File: src/rtl/memory_arbiter.sv
// memory_arbiter
//   Arbitrates instruction fetches and data accesses onto a single-ported RAM.
//   Data requests beat fetch requests in IDLE; an access in progress is never
//   preempted. One IDLE cycle always separates consecutive accesses.
//
// Parameters
//   WDOG_CYCLES  cycles in an access state without ACCESS before err sets (0 = off)
//   WDOG_W       watchdog counter width, 2**WDOG_W > WDOG_CYCLES
//
// Ports
//   CLK, nRST            clock (rising edge), async active-low reset
//   iREN, iaddr          fetch request / word address
//   dREN, dWEN           data read / write request (write wins if both)
//   daddr, dstore        data address / write value
//   ramstate, ramload    RAM status (FREE=0 BUSY=1 ACCESS=2 ERROR=3) / read data
//   ihit, iload          fetch complete / instruction word
//   dhit, dload          data access complete / read word (0 on writes)
//   ramREN, ramWEN       RAM enables
//   ramaddr, ramstore    RAM address / write data
//   err                  sticky: watchdog expiry, RAM ERROR, or dREN&dWEN
//   istall_cnt,
//   dstall_cnt           stall counters, present only with ARB_STATS_EN defined
//
// Optional feature macro: ARB_STATS_EN
module memory_arbiter #(
  parameter int WDOG_CYCLES = 64,
  parameter int WDOG_W      = 7
) (
  input  logic        CLK,
  input  logic        nRST,
  input  logic        iREN,
  input  logic        dREN,
  input  logic        dWEN,
  input  logic [31:0] iaddr,
  input  logic [31:0] daddr,
  input  logic [31:0] dstore,
  input  logic [1:0]  ramstate,
  input  logic [31:0] ramload,
  output logic        ihit,
  output logic        dhit,
  output logic [31:0] iload,
  output logic [31:0] dload,
  output logic        ramREN,
  output logic        ramWEN,
  output logic [31:0] ramaddr,
  output logic [31:0] ramstore,
  output logic        err
`ifdef ARB_STATS_EN
  ,
  output logic [31:0] istall_cnt,
  output logic [31:0] dstall_cnt
`endif
);

  localparam logic [1:0] RAM_ACCESS = 2'd2;
  localparam logic [1:0] RAM_ERROR  = 2'd3;

  typedef enum logic [1:0] {IDLE, IACC, DACC} state_t;

  state_t state, state_nxt;
  logic   in_acc;
  logic   wdog_trip;

  assign in_acc = (state != IDLE);

  always_ff @(posedge CLK or negedge nRST) begin
    if (!nRST) state <= IDLE;
    else       state <= state_nxt;
  end

  always_comb begin
    state_nxt = state;
    ihit      = 1'b0;
    dhit      = 1'b0;
    iload     = '0;
    dload     = '0;
    ramREN    = 1'b0;
    ramWEN    = 1'b0;
    ramaddr   = '0;
    ramstore  = '0;
    unique case (state)
      IDLE: begin
        if (dREN || dWEN) state_nxt = DACC;
        else if (iREN)    state_nxt = IACC;
      end
      IACC: begin
        ramREN  = 1'b1;
        ramaddr = iaddr;
        if (ramstate == RAM_ACCESS) begin
          ihit      = 1'b1;
          iload     = ramload;
          state_nxt = IDLE;
        end else if (!iREN) begin
          state_nxt = IDLE;  // fetch abandoned by the request unit
        end
      end
      DACC: begin
        ramaddr  = daddr;
        ramstore = dstore;
        ramWEN   = dWEN;
        ramREN   = dREN && !dWEN;
        if (ramstate == RAM_ACCESS) begin
          dhit      = 1'b1;
          dload     = (dREN && !dWEN) ? ramload : '0;
          state_nxt = IDLE;
        end else if (!dREN && !dWEN) begin
          state_nxt = IDLE;
        end
      end
      default: state_nxt = IDLE;
    endcase
  end

  // Watchdog counts non-ACCESS cycles spent in an access state; it is held at
  // zero in IDLE so every new access starts from a clean count.
  generate
    if (WDOG_CYCLES > 0) begin : g_wdog
      localparam logic [WDOG_W-1:0] WMAX = WDOG_W'(WDOG_CYCLES);
      logic [WDOG_W-1:0] wdog;
      always_ff @(posedge CLK or negedge nRST) begin
        if (!nRST)                                  wdog <= '0;
        else if (!in_acc)                           wdog <= '0;
        else if (ramstate != RAM_ACCESS && wdog != WMAX) wdog <= wdog + 1'b1;
      end
      // fires on the edge where the count reaches WMAX
      assign wdog_trip = in_acc && (ramstate != RAM_ACCESS) && (wdog == WMAX - 1'b1);
    end else begin : g_nowdog
      assign wdog_trip = 1'b0;
    end
  endgenerate

  always_ff @(posedge CLK or negedge nRST) begin
    if (!nRST) err <= 1'b0;
    else if (wdog_trip || (in_acc && ramstate == RAM_ERROR) || (dREN && dWEN))
      err <= 1'b1;
  end

`ifdef ARB_STATS_EN
  always_ff @(posedge CLK or negedge nRST) begin
    if (!nRST) begin
      istall_cnt <= '0;
      dstall_cnt <= '0;
    end else begin
      if (iREN && !ihit)           istall_cnt <= istall_cnt + 32'd1;
      if ((dREN || dWEN) && !dhit) dstall_cnt <= dstall_cnt + 32'd1;
    end
  end
`endif

endmodule

File: config.mk
export PLATFORM = ihp-sg13g2
export DESIGN_NAME = memory_arbiter
export DESIGN_NICKNAME = d
export VERILOG_FILES = /design/src/rtl/memory_arbiter.sv
export SDC_FILE = /design/constraint.sdc
export NUM_CORES = 1
export LEC_CHECK = 0
export BUFFER_PORTS_ARGS = -buffer_cell sg13g2_buf_2
export CAP_MARGIN = 20
export CORE_MARGIN = 17
export CORE_UTILIZATION = 32
export CTS_CLUSTER_SIZE = 8
export DETAILED_ROUTE_END_ITERATION = 10
export PLACE_DENSITY = 0.87
export SLEW_MARGIN = 25
export SYNTH_ARGS = -nofsm -noshare
export SYNTH_HDL_FRONTEND = slang
export SYNTH_SLANG_ARGS = --single-unit
File: constraint.sdc
create_clock -name CLK -period 1.41 [get_ports CLK]
set_clock_uncertainty 0.05 [all_clocks]
set_input_delay 0.282 -clock CLK [delete_from_list [all_inputs] [get_ports CLK]]
set_output_delay 0.282 -clock CLK [all_outputs]
set_load 0.02 [all_outputs]
Word level (Yosys, flattened, before mapping)
Index checks and enable logic that the tools add are counted.
- register bits after elaboration: 10
- bits in latches: 0
- bits in writable memories: 0
- memory bits (read-only): 0
- bits of input ports: 135
- word-level logic and storage cells: 51
- memories kept: 0
- add/subtract/negate cells: 1
- multipliers: 0
- divide/modulo/power cells: 0
- $lt $le $gt $ge: 0
- eq/ne operators: 11
- shift-type cells: 0
- muxes and demuxes: 21
- bitwise gates (word level): 0
- reductions and logical operators: 15
- operator list (kind ; count):
    two-way mux 32 bit ; 6
    one-hot mux 32 bit (2 select lines) ; 1
    two-way mux 7 bit ; 2
    two-way mux 2 bit ; 6
    != test 3 bit (second input constant) ; 3
    adder 7 x 1 -> 7 bit (second input constant) ; 1
    == test 7 x 6 -> 1 bit (second input constant) ; 1
    logical AND 1 bit ; 7
    != test 7 bit (second input constant) ; 1
    == test 2 bit (second input constant) ; 3
    one-hot mux 2 bit (3 select lines) ; 1
    two-way mux 1 bit ; 4
    logical OR 1 bit ; 3
    AND reduction 3 bit ; 1
    == test 2 x 1 -> 1 bit (second input constant) ; 1
    zero test 1 bit ; 2
    zero test 2 bit ; 1
    != test 2 x 1 -> 1 bit (second input constant) ; 1
    != test 2 bit (second input constant) ; 1
    one-hot mux 1 bit (2 select lines) ; 1
    nonzero test 2 bit ; 1

Logic depth before layout (Yosys ltp)
Gate-level depths: netlist of the first run.
- word-level depth: 5
- depth in mapped cells: 6

Worst setup path before layout of the first run
OpenSTA, ideal clock, no wires.
- path type: input port to output port
- start point: input ramstate[0]
- end point: output dload[10]
- arrival time: 0.881 ns
- path slack: 0.197 ns
- stages: 4
- path buffers: 1
- cells stage by stage: nand2b_2 -> nor3_2 -> buf_8 -> and2_1
- cells in the longest elaborated chain, start to end: 3
- ends and longest elaborated chain (what ; line ; RTL):
    start: declaration ; 37 ; input logic [1:0] ramstate,
    == test 2 bit ; 102 ; if (ramstate == RAM_ACCESS) begin
    two-way mux 32 bit ; 102 ;
    two-way mux 32 bit ; 81 ; unique case (state)
    end: declaration ; 42 ; output logic [31:0] dload,
No other way between the ends.

Worst setup path in the final report of the first run
- start point: register state[0]
- end point: output dload[28]
- cells in the longest elaborated chain, start to end: 2
- ends and longest elaborated chain (what ; line ; RTL):
    start: declaration ; 60 ; state_t state, state_nxt;
    start signal: assignment ; 68 ; else state <= state_nxt;
    == test 2 bit ; 81 ;
    two-way mux 32 bit ; 81 ;
No other way between the ends.

==> results.sh, run 1 <==
export IMPL_rsz0062_at_grt="true"
export IMPL_r2r_slack_ps=450
export IMPL_critPathCaptureType="output pin"
export IMPL_p_switching_mw=0.4180
export IMPL_cts_clk_slew_worst_paths_ps=40
export IMPL_wl_metal3_mm=6.812
export IMPL_fin_tns_setup_ps=0
export IMPL_arrival_ps=1030
export IMPL_initial_core_util=0.3419
export IMPL_worstSkewPairLatency_ps=170
export IMPL_antenna_found_initial=0
export IMPL_hold_viol_final=0
export IMPL_slew_headroom=0.9094
export IMPL_syn_avg_cell_area_um2=11.03
export IMPL_slew_violations=0
export IMPL_ys_seq_area_frac=0.1798
export IMPL_drt_pass1_iter_count=4
export IMPL_routedWlPerCell_um=27.93
export IMPL_drv_cap=0
export IMPL_fin_ws_ps=49.02
export IMPL_fmax_ghz=0.7348
export IMPL_dpl_hpwl_mm=13.23
export IMPL_viasPerCell=5.220
export IMPL_insertedDiodeCount=0
export IMPL_crit_type="flip-flop to output pin"
export IMPL_stdcell_count=546
export IMPL_grt_overflow=0
export IMPL_die_area_mm2=0.01595
export IMPL_crit_slowest_cell="dfrbpq_2"
export IMPL_pwr_share_seq=0.344
export IMPL_gp_congestion=0.6421
export IMPL_drv_fanout=0
export IMPL_netlist_instances=247
export IMPL_wl_metal4_um=702
export IMPL_rows=23
export IMPL_tightest_slew_ps=227.1
export IMPL_cts_tree="built"
export IMPL_die_y_um=126.3
export IMPL_yosys_warnings=1
export IMPL_postCtsHoldBufs=0
export IMPL_r2r_start="g_wdog.wdog[1]"
export IMPL_cts_htree_levels=1
export IMPL_crit_chain="nand2b_2 -> nor3_2 -> buf_8 -> buf_2 -> and2_1 -> buf_8"
export IMPL_grt_pass1_wl_mm=20.35
export IMPL_peakVddDrop_mv=4.770
export IMPL_ios=268
export IMPL_finalPower_mw=1.228
export IMPL_taps=0
export IMPL_min_path_cells=3
export IMPL_period_share=0.9652
export IMPL_synth_seq_cells=10
export IMPL_max_stage_delay_ps=200
export IMPL_finalSetupViolations=0
export IMPL_cellPowerDensity_mw_per_mm2=218.4
export IMPL_final_layout_size_suffix_gt1_frac=0.5513
export IMPL_reg2reg_depth=3
export IMPL_critPathMaxFanout=7
export IMPL_yosysUniqueCellTypes=27
export IMPL_cts_root_buffer="buf_4"
export IMPL_swShare=0.3402
export IMPL_status="finished clean"
export IMPL_syn2layout_area_growth_pct=106.4
export IMPL_synth_area_mm2=0.002725
export IMPL_place_ws_ps=-81.37
export IMPL_timing_rr_end="g_wdog.wdog[5]"
export IMPL_path_common_cell="buf_8"
export IMPL_first_global_vias=2701
export IMPL_coreArea_mm2=0.007971
export IMPL_io_buffers=267
export IMPL_clock_path_buffers=2
export IMPL_path_buf_inv=3
export IMPL_drt_initial_drc_count=224
export IMPL_clkPwrFrac=0.111
export IMPL_vias=2850
export IMPL_drc_errors=0
export IMPL_die_x_um=126.3
export IMPL_hold_worst_slack_ps=220.2
export IMPL_ant_nets=0
export IMPL_crit_family="simple AND/OR/NAND/NOR gates"
export IMPL_grt_max_degree=9
export IMPL_clkSinkCount=10
export IMPL_min_path_type="input port to flip-flop"
export IMPL_dp_cells=538
export IMPL_postRouteWirelength_mm=15.25
export IMPL_hold_end="state[0]"
export IMPL_share_comb_of_total_power=0.545
export IMPL_critPathRequiredTime_ps=1080
export IMPL_cp_start_kind="flip-flop"
export IMPL_worstHoldStart="iREN"
export IMPL_nets=683
export IMPL_wl_metal2_mm=7.737
export IMPL_period_needed_ps=1361
export IMPL_syn_nets=382
export IMPL_leakagePower_nw=204.3
export IMPL_cts_buffers=3
export IMPL_power_internal_mw=0.8103
export IMPL_grt_util_all_layers=0.1177
==> worst max path at each step <==
stage | from | end | slack [ps] | depth (start not counted)
after floorplan | ramstate[0] | dload[10] | 200 | 4
after global placement | dWEN | dload[25] | -60 | 6
after detailed placement | dWEN | dload[1] | -80 | 6
after CTS | state[0] | iload[29] | 10 | 6
after global routing | state[1] | iload[10] | -20 | 7
final | state[0] | dload[28] | 50 | 6
==> metal layers <==
metal	vias up	part of all wire	track usage
Metal1	1399	-	-
Metal3	114	0.45	0.1874
Metal5	-	0	0
Metal2	1337	0.51	0.2962
Metal4	0	0.046	0
==> what timing repair did <==
action | 4_1_cts | 5_1_grt
endpoints found under the setup margin | 96 | 86
pin swaps | 1 | 6
setup buffers | 2 | 5
gates resized for setup | 7 | 28
==> metrics by stage <==
step                  util  cell area, um^2
floorplan                -             2725
global placement    0.6590             5253
detailed placement  0.6608             5267
CTS                 0.6720             5356
global route        0.7057             5625
finish              0.7057             5625
==> worst reg2reg max path, stage by stage (launching register included) <==
cell and delay, ps:
dfrbpq_1 230, nand2_1 180, nor4_1 200, mux2_1 200
==> Yosys cell counts <==
master    instances  area, um^2
nor2b_1           2       18.14
nor2b_2           1       12.70
or2_1             1       9.072
buf_8             7       165.1
inv_1            38       206.8
a21oi_1           5       45.36
nand3_1           2       18.14
a22oi_1          32       347.2
mux2_1            4       72.58
nor3_2            1       16.33
and2_1          101       916.3
nor4_1            2       21.77
a21o_1            1       12.70
nor2_2            1       10.89
nand2b_2          2       29.03
nor3_1            7       63.50
nand3b_1          2       25.40
buf_1             4       29.03
nand2b_1          1       9.072
nand2_1           2       14.52
dfrbpq_1         10       489.9
buf_2             7       63.50
nor2_1            6       43.55
nand4_1           2       21.77
o21ai_1           4       36.29
or4_1             1       14.52
or2_2             1       10.89
==> cell usage in the layout (no fill, tap or decap), types with 5 or more instances in the layout <==
cell,netlist,routed
buf_2,7,264
buf_4,0,5
and2_1,101,99
nor2_1,6,6
nor3_1,7,7
a22oi_1,32,32
dfrbpq_1,10,8
inv_1,38,38
buf_8,7,20
a21oi_1,5,5
buf_1,4,28
==> cell type report <==
| class | count | area, um^2 |
|---|---|---|
| Inverter | 38 | 206.8 |
| Timing Repair Buffer | 314 | 3099 |
| Multi-Input combinational cell | 181 | 1782 |
| Sequential cell | 10 | 493.5 |
| Fill cell | 402 | 2346 |
| Clock buffer | 3 | 43.55 |
==> state kept, by name, indices dropped and copies added (netlist names) <==
register / count
g_wdog.wdog: 7
state: 2
err: 1
==> power groups by stage <==
stage                     Combinational, mW  Sequential [mW]  Clock (mW)
after global routing                  0.715            0.424       0.156
after detailed placement              0.627            0.426           0
final                                 0.670            0.422       0.137
after floorplan                       0.296            0.423           0
after global placement                0.606            0.426           0
after CTS                             0.635            0.422       0.143
==> cell families after synthesis <==
kind of cell | share of synthesized area
buf+inv | 0.1705
compound gates | 0.1621
mux | 0.02664
flops | 0.1798
simple gates | 0.4609
No activity file was read; power rests on OpenSTA's default activity.
==> run 2, diff against run 1 <==
ABC_AREA = 1   (was default)
CORE_UTILIZATION = 34   (was 32)
GPL_TIMING_DRIVEN = 0   (was default)
PLACE_DENSITY = 0.89   (was 0.87)
REMOVE_ABC_BUFFERS = 1   (was default)
==> run 2 against run 1 <==
The run now ends with negative setup slack unresolved. Power grew 140%. Via count increased by 18%. Combinational power rose to 3.5 times the previous value. Largest power group unchanged. Count of clock-buffer cells in the layout stayed put. Core utilization rose by 9.3 points. Largest cell class unchanged.
==> results.sh, run 2 <==
export IMPL_cts_clk_slew_worst_paths_ps=40
export IMPL_synth_commonest_cells="inv_1, nor2_1, nand2_1"
export IMPL_io_buffers=267
export IMPL_finalSetupViolations=32
export IMPL_drv_fanout=0
export IMPL_r2r_start="state[1]"
export IMPL_first_global_vias=2893
export IMPL_grt_max_degree=9
export IMPL_min_path_type="input port to asynchronous set/reset pin"
export IMPL_vias=3349
export IMPL_slew_headroom=0.9010
export IMPL_die_x_um=127.2
export IMPL_clkSinkCount=10
export IMPL_drt_pass1_iter_count=5
export IMPL_netlist_instances=333
export IMPL_synth_most_common_cell="inv_1"
export IMPL_violations="negative setup slack"
export IMPL_drc_errors=0
export IMPL_worstSkewPairLatency_ps=170
export IMPL_hold_worst_slack_ps=251.4
export IMPL_cts_root_buffer="buf_4"
export IMPL_period_needed_ps=1511
export IMPL_ios=268
export IMPL_syn_avg_cell_area_um2=8.876
export IMPL_postCtsHoldBufs=0
export IMPL_ys_seq_area_frac=0.1657
export IMPL_grt_pass1_wl_mm=21.46
export IMPL_status="finished, violations left"
export IMPL_peakVddDrop_mv=5.768
export IMPL_ys_flop_type="dfrbpq_1"
export IMPL_largest_reg_flops=7
export IMPL_drt_initial_drc_count=420
export IMPL_synth_top_area_share=0.1657
export IMPL_die_area_mm2=0.01619
export IMPL_yosysUniqueCellTypes=17
export IMPL_cellPowerDensity_mw_per_mm2=437.2
export IMPL_syn2layout_area_growth_pct=127.2
export IMPL_dpl_cell_area_mm2=0.005481
export IMPL_cts_tree="built"
export IMPL_hold_viol_final=0
export IMPL_drv_cap=0
export IMPL_cts_buffers=3
export IMPL_rsz0062_at_grt="true"
export IMPL_final_cell_mix="buf_2, inv_1, nand2_1"
export IMPL_synth_area_mm2=0.002956
export IMPL_tightest_slew_ps=248.4
export IMPL_yosysTopAreaCell="dfrbpq_1"
export IMPL_startpoint="state[1]"
export IMPL_top_regs="g_wdog.wdog: 7 flops, state: 2 flops, err: 1 flops"
export IMPL_final_common_cell="buf_2"
export IMPL_postRouteWirelength_mm=17.44
export IMPL_final_layout_size_suffix_gt1_frac=0.5793
export IMPL_cp_start_kind="flip-flop"
export IMPL_ant_nets=0
export IMPL_fin_tns_setup_ps=-643.6
export IMPL_gp_congestion=0.6354
export IMPL_insertedDiodeCount=0
export IMPL_viasPerCell=5.257
export IMPL_arrival_ps=1180
export IMPL_clock_path_buffers=2
export IMPL_antenna_found_initial=0
export IMPL_largest_register="g_wdog.wdog"
export IMPL_yosys_warnings=1
export IMPL_critPathMaxFanout=5
export IMPL_fillers=314
export IMPL_fin_ws_ps=-100.6
export IMPL_grt_overflow=0
export IMPL_slew_violations=0
export IMPL_critPathCaptureType="output pin"
export IMPL_design_area_mm2=0.006715
export IMPL_critPathRequiredTime_ps=1080
export IMPL_reg2reg_depth=10
export IMPL_coreArea_mm2=0.008404
export IMPL_initial_core_util=0.3517
export IMPL_period_share=1.071
export IMPL_taps=0
export IMPL_cts_htree_levels=1
export IMPL_synthTopCellsByArea="dfrbpq_1, inv_1, nor2_1"
export IMPL_rows=24
export IMPL_leakagePower_nw=190.2
export IMPL_die_y_um=127.2
export IMPL_synth_seq_cells=10
export IMPL_grt_util_all_layers=0.1217
export IMPL_nets=774
export IMPL_dpl_hpwl_mm=13.22
export IMPL_crit_type="flip-flop to output pin"
export IMPL_routedWlPerCell_um=27.38
export IMPL_fmax_ghz=0.6620
run 2: changes by cell type in the layout (fill, tap and decap cells not counted), sizes merged, moves of 3 or more:
cell / previous run / this run
nor3: 8 / 33
nand2b: 3 / 0
nor2: 7 / 55
o21ai: 4 / 39
inv: 38 / 77
nand3: 2 / 5
mux2: 4 / 0
nand2: 2 / 52
and2: 101 / 2
nor2b: 3 / 36
buf: 317 / 323
a22oi: 32 / 0
run 2: routing by layer:
metal / wire length, um / GRT usage / vias up
Metal2: 8744 / 0.3133 / 1539
Metal5: 7 / 0 / -
Metal1: - / - / 1614
Metal4: 1307 / 0.005325 / 4
Metal3: 7384 / 0.1844 / 192
run 2: cell families (layout without fill, tap and decap cells):
group | Yosys count | count (layout) | share of synthesized area
flops | 10 | 10 | 0.1657
simple gates | 185 | 185 | 0.5071
buf+inv | 96 | 400 | 0.1983
compound gates | 42 | 42 | 0.1289
run 2: power by group:
group          switching (mW)  total [mW]  internal, mW
combinational            1.27        2.32          1.05
sequential             0.0329       0.482         0.449
clock                  0.0582       0.136        0.0779
total                    1.36        2.94          1.57
run 2: metrics by stage:
| stage | worst slack (ps) | instances | util | power (mW) |
|---|---|---|---|---|
| floorplan | -709.5 | 314 | - | 1.370 |
| global placement | -1273 | 581 | 0.6203 | 2.067 |
| detailed placement | -231.8 | 618 | 0.6522 | 2.213 |
| CTS | -47.13 | 631 | 0.7206 | 2.575 |
| global route | -134.5 | 637 | 0.7990 | 3.089 |
| finish | -100.6 | 637 | 0.7990 | 2.936 |
run 2: final cells by class:
type,count,area (um^2),share of cell area
multi-input combinational,227,2170,0.3232
clock buffer,3,43.55,0.006485
sequential,10,493.5,0.07349
inverter,77,430.0,0.06404
timing repair buffer,320,3578,0.5328
run 2: final timing paths:
kind | to | slack, ps
hold / removal | state[0] | 250
setup / recovery | dload[29] | -100
max in group asynchronous | g_wdog.wdog[1] | 760
setup reg to reg | state[1] | 280
hold reg to reg | err | 270
min in group CLK | state[0] | 250
run 2: critical path, cell delays in order (launching register included):
cell,delay (ps)
dfrbpq_2,200
inv_4,30
nor2_2,90
nand3_1,110
buf_2,120
buf_8,90
buf_8,80
nor3_1,130
buf_2,150
run 2: what timing repair did:
action	4_1_cts	5_1_grt
hold endpoints to repair	0	0
setup endpoints to repair	123	118
pin swaps	5	7
setup buffers	12	9
resized for setup	85	73
==> run 3, diff against run 2 <==
MAX_ROUTING_LAYER = Metal4   (was default)
==> run 3 against run 2 <==
The flow still finishes with violations (negative setup slack). Sequential cell count did not move. Count of clock-buffer cells in the layout is the same. Critical path depth unchanged. Critical path type unchanged. Maximum frequency grew 2.4%. Sequential power is essentially flat. Largest cell class unchanged.
==> results.sh, run 3 (same netlist as run 2, synthesis figures left out) <==
export IMPL_status="finished, violations left"
export IMPL_violations="negative setup slack"
export IMPL_leakagePower_nw=190.2
export IMPL_period_share=1.046
export IMPL_fmax_ghz=0.6780
export IMPL_grt_pass1_wl_mm=21.48
export IMPL_finalSetupViolations=27
export IMPL_nets=774
export IMPL_cp_start_kind="flip-flop"
export IMPL_max_stage_delay_ps=200
export IMPL_final_common_cell="buf_2"
export IMPL_tightest_slew_ps=247.7
export IMPL_final_layout_size_suffix_gt1_frac=0.5793
export IMPL_ant_nets=0
export IMPL_fin_ws_ps=-64.90
export IMPL_insertedDiodeCount=0
export IMPL_gp_congestion=0.8032
export IMPL_taps=0
export IMPL_io_buffers=267
export IMPL_crit_chain="inv_4 -> nor2_2 -> nand3_1 -> buf_2 -> buf_8 -> buf_8 -> nor3_1 -> buf_2"
export IMPL_arrival_ps=1140
export IMPL_crit_slowest_cell="dfrbpq_2"
export IMPL_grt_overflow=0
export IMPL_drv_cap=0
export IMPL_drc_errors=0
export IMPL_syn2layout_area_growth_pct=127.2
export IMPL_largest_reg_flops=7
export IMPL_peakVddDrop_mv=5.733
export IMPL_top_regs="g_wdog.wdog: 7 flops, state: 2 flops, err: 1 flops"
export IMPL_wl_metal3_mm=7.384
export IMPL_min_path_type="input port to flip-flop"
export IMPL_fillers=314
export IMPL_initial_core_util=0.3517
export IMPL_first_global_vias=2910
export IMPL_rsz0062_at_grt="true"
export IMPL_ios=268
export IMPL_wl_metal4_mm=1.394
export IMPL_rows=24
export IMPL_coreArea_mm2=0.008404
export IMPL_viasPerCell=5.311
export IMPL_critPathCaptureType="output pin"
export IMPL_cts_tree="built"
export IMPL_dpl_cell_area_mm2=0.005481
export IMPL_crit_type="flip-flop to output pin"
export IMPL_stdcell_count=637
export IMPL_cts_clk_slew_worst_paths_ps=40
export IMPL_place_ws_ps=-231.8
export IMPL_die_x_um=127.2
export IMPL_postRouteWirelength_mm=17.45
export IMPL_clock_path_buffers=2
export IMPL_multi_input_area_mm2=0.002170
export IMPL_final_cell_mix="buf_2, inv_1, nand2_1"
export IMPL_grt_max_degree=9
export IMPL_vias=3383
export IMPL_finalPower_mw=2.937
export IMPL_die_y_um=127.2
export IMPL_cts_htree_levels=1
export IMPL_dp_cells=618
export IMPL_largest_register="g_wdog.wdog"
export IMPL_regArea_um2=493.5
export IMPL_cellPowerDensity_mw_per_mm2=437.4
export IMPL_slew_headroom=0.9012
export IMPL_drv_fanout=0
export IMPL_critPathMaxFanout=5
export IMPL_worstSkewPairLatency_ps=160
export IMPL_drt_initial_drc_count=395
export IMPL_slew_violations=0
export IMPL_fin_util=0.7990
export IMPL_antenna_found_initial=0
export IMPL_grt_util_all_layers=0.1694
export IMPL_cts_buffers=3
export IMPL_hold_viol_final=0
export IMPL_drt_pass1_iter_count=5
export IMPL_postCtsHoldBufs=0
export IMPL_cts_root_buffer="buf_4"
export IMPL_fin_tns_setup_ps=-467.6
export IMPL_wl_metal2_mm=8.675
export IMPL_dpl_hpwl_mm=13.22
export IMPL_clkSinkCount=10
export IMPL_die_area_mm2=0.01619
export IMPL_critPathRequiredTime_ps=1080
export IMPL_routedWlPerCell_um=27.40
export IMPL_design_area_mm2=0.006715
export IMPL_hold_worst_slack_ps=250.8
export IMPL_period_needed_ps=1475
==> run 3: path summary, 6_finish.rpt <==
kind | slack (ps) | endpoint | from | cells after the start
max | -60 | dload[29] | state[1] | 8
min | 250 | state[0] | iREN | 3
max reg2reg | 290 | state[1] | state[0] | 9
min reg2reg | 270 | err | err | 2
max in group asynchronous | 760 | g_wdog.wdog[1] | nRST | 2
min in group asynchronous | 260 | state[0] | nRST | 1
==> run 3: final cells by class <==
class / instances / share of cell area
timing repair buffer: 320 / 0.5328
inverter: 77 / 0.06404
multi-input combinational: 227 / 0.3232
sequential: 10 / 0.07349
clock buffer: 3 / 0.006485
==> run 3: what timing repair did <==
action / in CTS / in global routing
setup buffers: 12 / 9
gates resized for setup: 85 / 73
pin swaps: 5 / 7
endpoints found under the setup margin: 123 / 118
==> run 3: power by group <==
part | internal (mW) | total, mW | switching [mW]
clock | 0.0779 | 0.134 | 0.0565
sequential | 0.449 | 0.482 | 0.0330
combinational | 1.05 | 2.32 | 1.27
total | 1.57 | 2.94 | 1.36
==> run 3: routing by layer <==
metal   GRT usage  share of wire  up-vias
Metal2     0.3136           0.50     1548
Metal3     0.1844           0.42      220
Metal5          -              0        -
Metal4   0.005325          0.080        0
Metal1          -              -     1615
==> run 3: worst max-delay path: cells and delay by family, from the launching register on <==
family | cells | cell delay (ps)
buf+inv | 5 | 460
flops | 1 | 200
simple gates | 3 | 310
